==> src/rtl/apb_master.sv <==
// apb_master: valid/ready command port to single APB3 transfers with wait states and timeout abort
`ifndef APB_DEPTH
`define APB_DEPTH 8
`endif
`ifndef APB_WIDTH
`define APB_WIDTH 32
`endif
module apb_master #(
  parameter int ADDR_W  = `APB_DEPTH,
  parameter int DATA_W  = `APB_WIDTH,
  parameter int TIMEOUT = 16
) (
  input  logic              pclk,
  input  logic              preset,
  input  logic              cmd_valid,
  output logic              cmd_ready,
  input  logic              cmd_write,
  input  logic [ADDR_W-1:0] cmd_addr,
  input  logic [DATA_W-1:0] cmd_wdata,
  output logic              rsp_valid,
  output logic [DATA_W-1:0] rsp_rdata,
  output logic              rsp_err,
  output logic              rsp_timeout,
  output logic [ADDR_W-1:0] paddr,
  output logic [DATA_W-1:0] pwdata,
  output logic              pwrite,
  output logic              psel,
  output logic              penable,
  input  logic              pready,
  input  logic [DATA_W-1:0] prdata,
  input  logic              pslverr
);
  localparam int CW = TIMEOUT > 0 ? $clog2(TIMEOUT + 1) : 1;
  localparam logic [CW-1:0] TMAX = CW'(TIMEOUT);
  typedef enum logic [1:0] {IDLE, SETUP, ACCESS} state_t;
  state_t state;
  logic [CW-1:0] cnt;
  assign cmd_ready = state == IDLE;
  always_ff @(posedge pclk or posedge preset)
    if (preset) begin
      state       <= IDLE;
      cnt         <= '0;
      paddr       <= '0;
      pwdata      <= '0;
      pwrite      <= 1'b0;
      psel        <= 1'b0;
      penable     <= 1'b0;
      rsp_valid   <= 1'b0;
      rsp_rdata   <= '0;
      rsp_err     <= 1'b0;
      rsp_timeout <= 1'b0;
    end else begin
      rsp_valid   <= 1'b0;
      rsp_rdata   <= '0;
      rsp_err     <= 1'b0;
      rsp_timeout <= 1'b0;
      case (state)
        IDLE: if (cmd_valid) begin
          paddr  <= cmd_addr;
          pwdata <= cmd_wdata;
          pwrite <= cmd_write;
          psel   <= 1'b1;
          cnt    <= '0;
          state  <= SETUP;
        end
        SETUP: begin
          penable <= 1'b1;
          state   <= ACCESS;
        end
        ACCESS: if (pready) begin
          psel      <= 1'b0;
          penable   <= 1'b0;
          state     <= IDLE;
          rsp_valid <= 1'b1;
          rsp_rdata <= pwrite ? '0 : prdata;
          rsp_err   <= pslverr;
        end else if (TIMEOUT != 0 && cnt == TMAX) begin
          psel        <= 1'b0;
          penable     <= 1'b0;
          state       <= IDLE;
          rsp_valid   <= 1'b1;
          rsp_err     <= 1'b1;
          rsp_timeout <= 1'b1;
        end else cnt <= cnt + 1'b1;
        default: state <= IDLE;
      endcase
    end
endmodule

==> config.mk <==
export PLATFORM = ihp-sg13g2
export DESIGN_NAME = apb_master
export DESIGN_NICKNAME = d
export VERILOG_FILES = /design/src/rtl/apb_master.sv
export SDC_FILE = /design/constraint.sdc
export NUM_CORES = 1
export LEC_CHECK = 0
export ABC_AREA = 0
export BUFFER_PORTS_ARGS = -buffer_cell sg13g2_buf_2
export CELL_PAD_IN_SITES_DETAIL_PLACEMENT = 0
export CELL_PAD_IN_SITES_GLOBAL_PLACEMENT = 1
export CORE_ASPECT_RATIO = 0.9
export CORE_UTILIZATION = 41
export CTS_CLUSTER_DIAMETER = 40
export DETAILED_ROUTE_END_ITERATION = 12
export GPL_ROUTABILITY_DRIVEN = 0
export GPL_TIMING_DRIVEN = 0
export PLACE_DENSITY_LB_ADDON = 0.08
export SYNTH_ARGS = -nofsm -noshare
export SYNTH_HDL_FRONTEND = slang
export SYNTH_SLANG_ARGS = --single-unit
export TNS_END_PERCENT = 5
==> constraint.sdc <==
create_clock -name pclk -period 4.7 [get_ports pclk]
set_input_delay 0.705 -clock pclk [delete_from_list [all_inputs] [get_ports pclk]]
set_output_delay 0.705 -clock pclk [all_outputs]
set_load 0.02 [all_outputs]
==> results.yml, run 1 <==
status:
  status: "finished with violations"
  violations: "fanout limit"
clocking:
  clk_path_buf_depth: 2
  root_buffer: "buf_4"
  clkSinkCount: 85
  post_cts.repair.setup_buffers: 0
  clock_latency_ns: 0.33
  clk_pin_slew_ns: 0.03
  cts_tree: "built"
  cts_resized: 0
  cts_buffers: 17
  cts_hold_buf: 0
  h-tree-depth: 4
die:
  die_x_um: 160.5
  num_rows: 29
  io_pins: 157
  initial_utilization: 0.4251
  core_um2: 13680
  die_height_um: 148.0
  nWellTaps: 0
  die_area_um2: 23760
yosys:
  ys_warn_count: 1
  mappedNetlistArea_um2: 5815
  ys_ff_latch: 85
  syn_inst: 215
  ys_types: 21
  syn_avg_cell_area_um2: 27.05
  synthesis.nets: 293
  seq_area_frac_synth: 0.7161
min_path:
  min_path_type: "reg2reg"
layout:
  final_area_um2: 7842
  layout-drive-gt1-share: 0.4371
  num_antenna_cells: 0
  register_area_um2: 4164
  final_core_util: 0.5732
  multi_input_area_um2: 1450
  fill_cells: 714
  area_growth_pct: 34.85
  num-nets-final: 490
timing:
  slew_headroom: 0.8886
  tns_ns: 0
  hold_violations: 0
  drv_fanout: 1
  setup_viol: 0
  rsz0062_at_grt: "no"
  finClkSkew_ns: 0.001585
  min_period_ns: 1.665
  drv_slew: 0
  tightest_slew_ns: 0.2794
  max_freq_mhz: 600.7
  period_share: 0.3542
power:
  p_clk_frac: 0.188
  ir_worst_vdd_mv: 3.728
  p_total_w: 0.002403
  p_sw_w: 0.0005508
  pwr-share-comb: 0.247
  power_density_nw_per_um2: 306.5
  swShare: 0.2292
  p_leak_nw: 423.9
  p_int_w: 0.001852
  seqPwrFrac: 0.566
routing:
  wire_per_inst_um: 27.84
  wl_metal4_um: 60
  drtAntennaViolNets: 0
  vias: 2156
  via_per_inst: 5.121
  totalWireLength_um: 11720
  drc: 0
  drt-metal2-wl_um: 6364
  wl_metal3_um: 5296
  drt-pass1-iter-count: 4
  drt_iter0_drc: 65
critical_path:
  startpoint: "cmd_valid"
  crit_path_start_kind: "input pin"
  worstPathArrival_ns: 1.88
  r2r_cells: 7
  endpoint: "pwdata[24]"
  worst_setup_path_end_kind: "flip-flop"
  worstReg2RegStart: "state[0]"
  worst-setup-path-type: "in2reg"
  cp_max_fo: 8
  cp.required_ns: 4.92
  r2r_slack_ns: 3.25
  rr_endpoint: "pwdata[24]"
grt:
  grt_pass1_vias: 2377
  antenna_found_initial: 0
  grt_pass1_wl_um: 17050
  grt_max_degree: 17
  grt_usage: 0.06650
  gr-total-overflow: 0
placed_design:
  port_buffers: 156
  placed_cell_area_um2: 7390
  hpwl_um: 9383
job:
  drv_cap: 0
[placed cells by master (no fill, tap or decap)]
cell,synthesis,final
nor2b_2,1,1
nor2_1,6,6
nor3_1,3,3
nor4_1,1,1
nor2b_1,1,1
mux2_1,41,41
nor3_2,1,1
nand2_1,8,8
a21o_1,3,3
dfrbpq_1,85,85
or3_1,1,1
buf_1,0,22
nand3b_1,2,2
nand4_1,1,1
nand3_1,1,1
a21oi_1,6,6
buf_4,0,1
buf_2,1,157
inv_1,5,16
nand2b_2,1,1
and2_1,34,34
buf_8,7,23
o21ai_1,6,6
[power groups by stage]
stage | registers (W) | clock network, W | logic (W)
after detailed placement | 0.00137 | 0 | 0.000605
after global routing | 0.00138 | 0.000487 | 0.000636
final | 0.00136 | 0.000451 | 0.000593
after CTS | 0.00136 | 0.000461 | 0.000604
after floorplan | 0.00148 | 0 | 0.000243
after global placement | 0.00137 | 0 | 0.000591
[per-stage QoR]
stage | setup slack (ns) | hold slack [ns] | instances
floorplan | 2.316 | 0.2971 | 215
global placement | 1.714 | 0.2826 | 371
detailed placement | 2.665 | 0.2803 | 393
CTS | 3.024 | 0.2961 | 421
global route | 2.933 | 0.3070 | 421
finish | 3.035 | 0.2874 | 421
[sequential cells by signal, indices dropped and copies added (netlist names), 2 cells and up]
register   flops
state          2
cnt            5
rsp_rdata     32
paddr          8
pwdata        32
[worst max-delay path, stage by stage]
cell and delay [ns]:
buf_2 0.05, nor2b_1 0.11, and2_1 0.14, buf_8 0.09, buf_1 0.22, buf_8 0.14
buf_1 0.21, mux2_1 0.21
[worst min path at each step]
stage                     startpoint       end  slack (ns)  depth (start not counted)
after global routing            psel      psel        0.31                          2
after floorplan             state[1]  state[1]        0.30                          1
after global placement       penable   penable        0.28                          2
final                           psel      psel        0.29                          2
after CTS                       psel      psel        0.30                          2
after detailed placement     penable   penable        0.28                          2
[cells in the mapped netlist]
library cell / n / area, µm²
dfrbpq_1: 85 / 4164
mux2_1: 41 / 743.9
and2_1: 34 / 308.4
nand2_1: 8 / 58.06
buf_8: 7 / 165.1
a21oi_1: 6 / 54.43
nor2_1: 6 / 43.55
o21ai_1: 6 / 54.43
inv_1: 5 / 27.22
a21o_1: 3 / 38.10
nor3_1: 3 / 27.22
nand3b_1: 2 / 25.40
buf_2: 1 / 9.072
nand2b_2: 1 / 14.52
nand3_1: 1 / 9.072
nand4_1: 1 / 10.89
nor2b_1: 1 / 9.072
nor2b_2: 1 / 12.70
nor3_2: 1 / 16.33
nor4_1: 1 / 10.89
or3_1: 1 / 12.70
[layout make-up]
type,instances,area share
clock buffer,17,0.04998
timing repair buffer,178,0.2008
sequential,85,0.5310
clock inverter,11,0.007635
multi-input combinational,117,0.1849
buffer,8,0.02221
inverter,5,0.003471
[per-layer routing]
| metal | share of wire | vias to the layer above | GRT usage |
|---|---|---|---|
| Metal5 | 0 | - | 0 |
| Metal4 | 0.0051 | 0 | 0 |
| Metal3 | 0.45 | 11 | 0.1119 |
| Metal2 | 0.54 | 953 | 0.1599 |
| Metal1 | - | 1192 | - |
[cells by family after synthesis]
group / after synthesis / share of synthesized area
AO/OA/AOI/OAI: 15 / 0.02527
buffers and inverters: 13 / 0.03463
flip-flops: 85 / 0.7161
multiplexers: 41 / 0.1279
AND/OR/NAND/NOR: 61 / 0.09610
(Power assumes the default switching activity.)
==> run 2, diff against run 1 <==
--- a/config.mk
+++ b/config.mk
@@ -5,12 +5,12 @@
 export SDC_FILE = /design/constraint.sdc
 export NUM_CORES = 1
 export LEC_CHECK = 0
-export ABC_AREA = 0
+export ABC_AREA = 1
 export BUFFER_PORTS_ARGS = -buffer_cell sg13g2_buf_2
 export CELL_PAD_IN_SITES_DETAIL_PLACEMENT = 0
 export CELL_PAD_IN_SITES_GLOBAL_PLACEMENT = 1
 export CORE_ASPECT_RATIO = 0.9
-export CORE_UTILIZATION = 41
+export CORE_UTILIZATION = 35
 export CTS_CLUSTER_DIAMETER = 40
 export DETAILED_ROUTE_END_ITERATION = 12
 export GPL_ROUTABILITY_DRIVEN = 0
==> constraint.sdc (replaced) <==
create_clock -name pclk -period 1.4 [get_ports pclk]
set_input_delay 0.21 -clock pclk [delete_from_list [all_inputs] [get_ports pclk]]
set_output_delay 0.21 -clock pclk [all_outputs]
set_load 0.02 [all_outputs]
==> run 2 against run 1 <==
Net effect: the run still ends with fanout limit unresolved; routed wire length increased by 9.2%; hold slack got worse by 0.26 ns; register-to-register slack got worse by 3.1 ns; setup slack worse by 2.9 ns; non-clock buffer count increased by 28; synthesized cell count up 1.9%.
==> results.yml, run 2 <==
timing:
  setup_viol: 0
  drv_fanout: 1
  slew_headroom: 0.9028
  hold_violations: 0
  tightest_slew_ns: 0.2438
  timing.hold.ws_ns: 0.02491
  max_freq_mhz: 777.0
  drv_slew: 0
  finClkSkew_ns: 0.003608
  tns_ns: 0
  rsz0062_at_grt: "no"
  min_period_ns: 1.287
  period_share: 0.9193
  fin_ws_ns: 0.1129
job:
  drv_cap: 0
clocking:
  cts_buffers: 17
  clk_path_buf_depth: 2
  clock_latency_ns: 0.33
  clkSinkCount: 85
  clk_pin_slew_ns: 0.04
  cts_tree: "built"
  post_cts.repair.setup_buffers: 0
  root_buffer: "buf_4"
  h-tree-depth: 4
yosys:
  ys_ff_latch: 85
  mappedNetlistArea_um2: 5804
  seq_area_frac_synth: 0.7174
  syn_avg_cell_area_um2: 26.50
  synth_flop_cell: "dfrbpq_1"
  syn_inst: 219
  ys_types: 21
  ys_warn_count: 1
  yosys.area.top_type: "dfrbpq_1"
  synthesis.nets: 297
  synth_most_common_cell: "dfrbpq_1"
  ys_top_cells_by_count: "dfrbpq_1, mux2_1, nor2b_1, nand2_1, inv_1"
  synth_top_area_share: 0.7174
  netlist_top_cells_area: "dfrbpq_1, mux2_1, nor2b_1"
critical_path:
  worst-setup-path-type: "reg2reg"
  r2r_cells: 7
  rr_endpoint: "pwdata[12]"
  cp.required_ns: 1.62
  r2r_slack_ns: 0.11
  crit_path_start_kind: "flip-flop"
  cp_max_fo: 8
  worstPathArrival_ns: 1.51
  worstReg2RegStart: "state[1]"
  worst_setup_path_end_kind: "flip-flop"
layout:
  final_core_util: 0.5213
  layout-drive-gt1-share: 0.4226
  num-nets-final: 521
  reg.largest.list: "pwdata: 32 flops, rsp_rdata: 32 flops, paddr: 8 flops"
  final_area_um2: 8268
  final_cell_mix: "buf_2, dfrbpq_1, mux2_1"
  num_antenna_cells: 0
  mostFrequentLayoutCell: "buf_2"
  area_growth_pct: 42.45
status:
  violations: "fanout limit"
  status: "finished with violations"
routing:
  drtAntennaViolNets: 0
  via_per_inst: 5.115
  drt-pass1-iter-count: 4
  vias: 2312
  totalWireLength_um: 12800
  drc: 0
  wire_per_inst_um: 28.31
  drt_iter0_drc: 96
min_path:
  min_from: "prdata[2]"
  min_path_type: "in2reg"
  min_path_cells: 2
  hold_path_end: "rsp_rdata[2]"
die:
  initial_utilization: 0.3659
  nWellTaps: 0
  core_um2: 15860
  die_x_um: 170.7
  io_pins: 157
  die_height_um: 157.2
  die_area_um2: 26840
  num_rows: 31
grt:
  gr-total-overflow: 0
  grt_max_degree: 17
  grt_pass1_wl_um: 18400
  grt_pass1_vias: 2599
  antenna_found_initial: 0
  grt_usage: 0.06379
power:
  ir_worst_vdd_mv: 7.321
  p_leak_nw: 539.2
  power_density_nw_per_um2: 990.0
placed_design:
  placed_cell_area_um2: 7388
  hpwl_um: 9943
  port_buffers: 156
  dp_slack_ns: -0.07974
## run 2: cell count changes in the layout (fill, tap and decap cells not counted), moves of 3 or more
cell,before,now
nor2b_1,1,35
buf_4,1,4
a21o_1,3,0
and2_1,34,0
dlygate4sd3_1,0,26
nand3_1,1,4
## run 2: metal layers
layer	up-vias	global-route usage	wire length, µm
Metal1	1254	-	-
Metal2	1052	0.1520	6804
Metal3	6	0.1076	5926
Metal4	0	0	68
Metal5	-	0	0
## run 2: critical path, cell delays in order (launching register included)
cell and delay, ns:
dfrbpq_1 0.24, nor2_1 0.07, nand2_1 0.06, buf_8 0.08, buf_2 0.18, buf_8 0.13, buf_1 0.21, mux2_1 0.21
## run 2: how the worst max path moves through the flow
stage,from,slack [ns],cells past startpoint,end
floorplan,preset,0.24,1,cnt[0]
global placement,preset,-0.16,2,paddr[0]
detailed placement,state[1],-0.08,7,pwdata[18]
CTS,state[1],0.06,7,pwdata[18]
global route,state[1],0.005,7,pwdata[3]
finish,state[1],0.11,7,pwdata[12]
## run 2: power breakdown
group / internal, W / switching, W
clock: 0.000885 / 0.000634
combinational: 0.00105 / 0.00103
sequential: 0.00434 / 0.000243
total: 0.00627 / 0.00191
## run 2: final cells by class
| cell class | count | area (µm²) |
|---|---|---|
| clock inverters | 11 | 59.88 |
| clock buffers | 17 | 391.9 |
| multi-input cells | 116 | 1413 |
| fillers | 876 | 7593 |
| repair buffers | 205 | 2010 |
| inverters | 9 | 58.06 |
| plain buffers | 9 | 170.6 |
| flip-flops and latches | 85 | 4164 |
## run 2: cell families after synthesis
logic type | count (synthesis) | share of synthesized area
DFF | 85 | 0.7174
and+or+nand+nor | 64 | 0.09784
muxes | 41 | 0.1282
buffers and inverters | 18 | 0.03907
AOI/OAI and AO/OA | 11 | 0.01750
## run 2: repair_timing
item	4_1_cts	5_1_grt
pin swaps	0	0
hold endpoints to repair	0	26
resized for setup	1	1
hold buffers	0	26
setup endpoints to repair	30	6
## run 2: per-stage QoR
stage               instances  power (W)
floorplan                 219   0.005808
global placement          375   0.006644
detailed placement        398   0.006687
CTS                       426   0.008227
global route              452   0.008572
finish                    452   0.008186
==> run 3, diff against run 2 <==
--- a/config.mk
+++ b/config.mk
@@ -11,6 +11,7 @@
 export CELL_PAD_IN_SITES_GLOBAL_PLACEMENT = 1
 export CORE_ASPECT_RATIO = 0.9
 export CORE_UTILIZATION = 35
+export CTS_BUF_LIST = sg13g2_buf_8
 export CTS_CLUSTER_DIAMETER = 40
 export DETAILED_ROUTE_END_ITERATION = 12
 export GPL_ROUTABILITY_DRIVEN = 0
==> run 3 against run 2 <==
Net effect: the run still ends with fanout limit unresolved; sequential share of layout area grew 2.7 points; critical path depth is the same; largest power group unchanged; register-to-register slack is essentially flat; sequential power is essentially flat.
==> results.yml, run 3 (synthesized netlist as in run 2, its figures left out) <==
routing:
  wl_metal3_um: 5979
  drt_iter0_drc: 94
  drc: 0
  drt-pass1-iter-count: 4
  vias: 2212
  totalWireLength_um: 12390
  wl_metal4_um: 60
  drtAntennaViolNets: 0
  drt-metal2-wl_um: 6347
  routed.top_layer: "Metal4"
  via_per_inst: 5.192
  wire_per_inst_um: 29.08
power:
  power_density_nw_per_um2: 1040
  ir_worst_vdd_mv: 7.315
  p_leak_nw: 553.7
critical_path:
  cp_slowest_cell: "dfrbpq_1"
  path_buf_inv: 4
  slowest_delay_ns: 0.23
  crit_path_start_kind: "flip-flop"
  worst_setup_path_end_kind: "flip-flop"
  critical_path.most_common_cell: "buf_8"
  crit_family: "buffers and inverters"
  cp_max_fo: 8
  worstPathArrival_ns: 1.40
  cp.required_ns: 1.51
  worst-setup-path-type: "reg2reg"
  cp_cell_sequence: "nor2_1, nand2_1, buf_8, buf_2, buf_8, buf_1, mux2_1"
timing:
  rsz0062_at_grt: "no"
  period_share: 0.9193
  drv_slew: 0
  slew_headroom: 0.9053
  finClkSkew_ns: 0.004018
  hold_violations: 0
  tightest_slew_ns: 0.2374
  setup_viol: 0
  drv_fanout: 1
  tns_ns: 0
  max_freq_mhz: 777.0
  min_period_ns: 1.287
die:
  core_um2: 15860
  num_rows: 31
  nWellTaps: 0
  io_pins: 157
  initial_utilization: 0.3659
  die_area_um2: 26840
  die_height_um: 157.2
  die_x_um: 170.7
job:
  drv_cap: 0
clocking:
  clock_latency_ns: 0.23
  clk_path_buf_depth: 2
  post_cts.repair.setup_buffers: 0
  root_buffer: "buf_8"
  clkSinkCount: 85
  cts_resized: 1
  h-tree-depth: 4
  clk_pin_slew_ns: 0.03
  cts_tree: "built"
  cts_buffers: 17
  cts_hold_buf: 0
layout:
  mostFrequentLayoutCell: "buf_2"
  final_area_um2: 7853
  reg.largest.list: "pwdata: 32 flops, rsp_rdata: 32 flops, paddr: 8 flops"
  num-nets-final: 495
  layout-drive-gt1-share: 0.4484
  num_antenna_cells: 0
  area_growth_pct: 35.29
  final_cell_mix: "buf_2, dfrbpq_1, mux2_1"
placed_design:
  port_buffers: 156
  placed_cell_area_um2: 7388
  hpwl_um: 9943
status:
  violations: "fanout limit"
  status: "finished with violations"
grt:
  grt_pass1_wl_um: 18410
  gr-total-overflow: 0
  grt_max_degree: 17
  grt_pass1_vias: 2600
  grt_usage: 0.06383
  antenna_found_initial: 0
min_path:
  min_path_type: "in2reg"
==> run 3: cell type report <==
| type | instances | area, µm² |
|---|---|---|
| plain buffers | 9 | 170.6 |
| clock buffers | 17 | 401.0 |
| clock inverters | 11 | 59.88 |
| fillers | 921 | 8009 |
| inverters | 9 | 58.06 |
| multi-input cells | 116 | 1413 |
| flip-flops and latches | 85 | 4164 |
| repair buffers | 179 | 1586 |
==> run 3: report_power, final <==
group | switching, W | internal, W | total (W)
Sequential | 0.000244 | 0.00435 | 0.00459
Combinational | 0.00103 | 0.00101 | 0.00204
Clock | 0.000634 | 0.000907 | 0.00154
Total | 0.00191 | 0.00626 | 0.00817
==> run 3: stage by stage <==
step,total power [W],instances,hold slack [ns],setup WS [ns],util
2_1_floorplan,0.005808,219,0.2863,0.2413,-
3_3_place_gp,0.006644,375,0.2908,-0.1551,0.4553
3_5_place_dp,0.006687,398,0.3052,-0.07974,0.4658
4_1_cts,0.008251,426,0.1161,0.06334,0.4950
5_1_grt,0.008548,426,0.1113,0.006044,0.4951
6_report,0.008168,426,0.1318,0.1130,0.4951
==> run 3: per-layer routing <==
layer   track usage  up-vias
Metal1            -     1200
Metal2       0.1520     1006
Metal3       0.1078        6
Metal4            0        0
Metal5            0        -
==> run 3: worst paths after layout <==
kind,from,to,slack (ns),cells past startpoint
worst max-delay path,state[1],pwdata[12],0.11,7
worst min register to register,penable,penable,0.30,2
max in group asynchronous,preset,rsp_rdata[26],0.42,5
worst max register to register,state[1],pwdata[12],0.11,7
worst min-delay path,prdata[13],rsp_rdata[13],0.13,2
min in group asynchronous,preset,pwdata[5],0.32,3
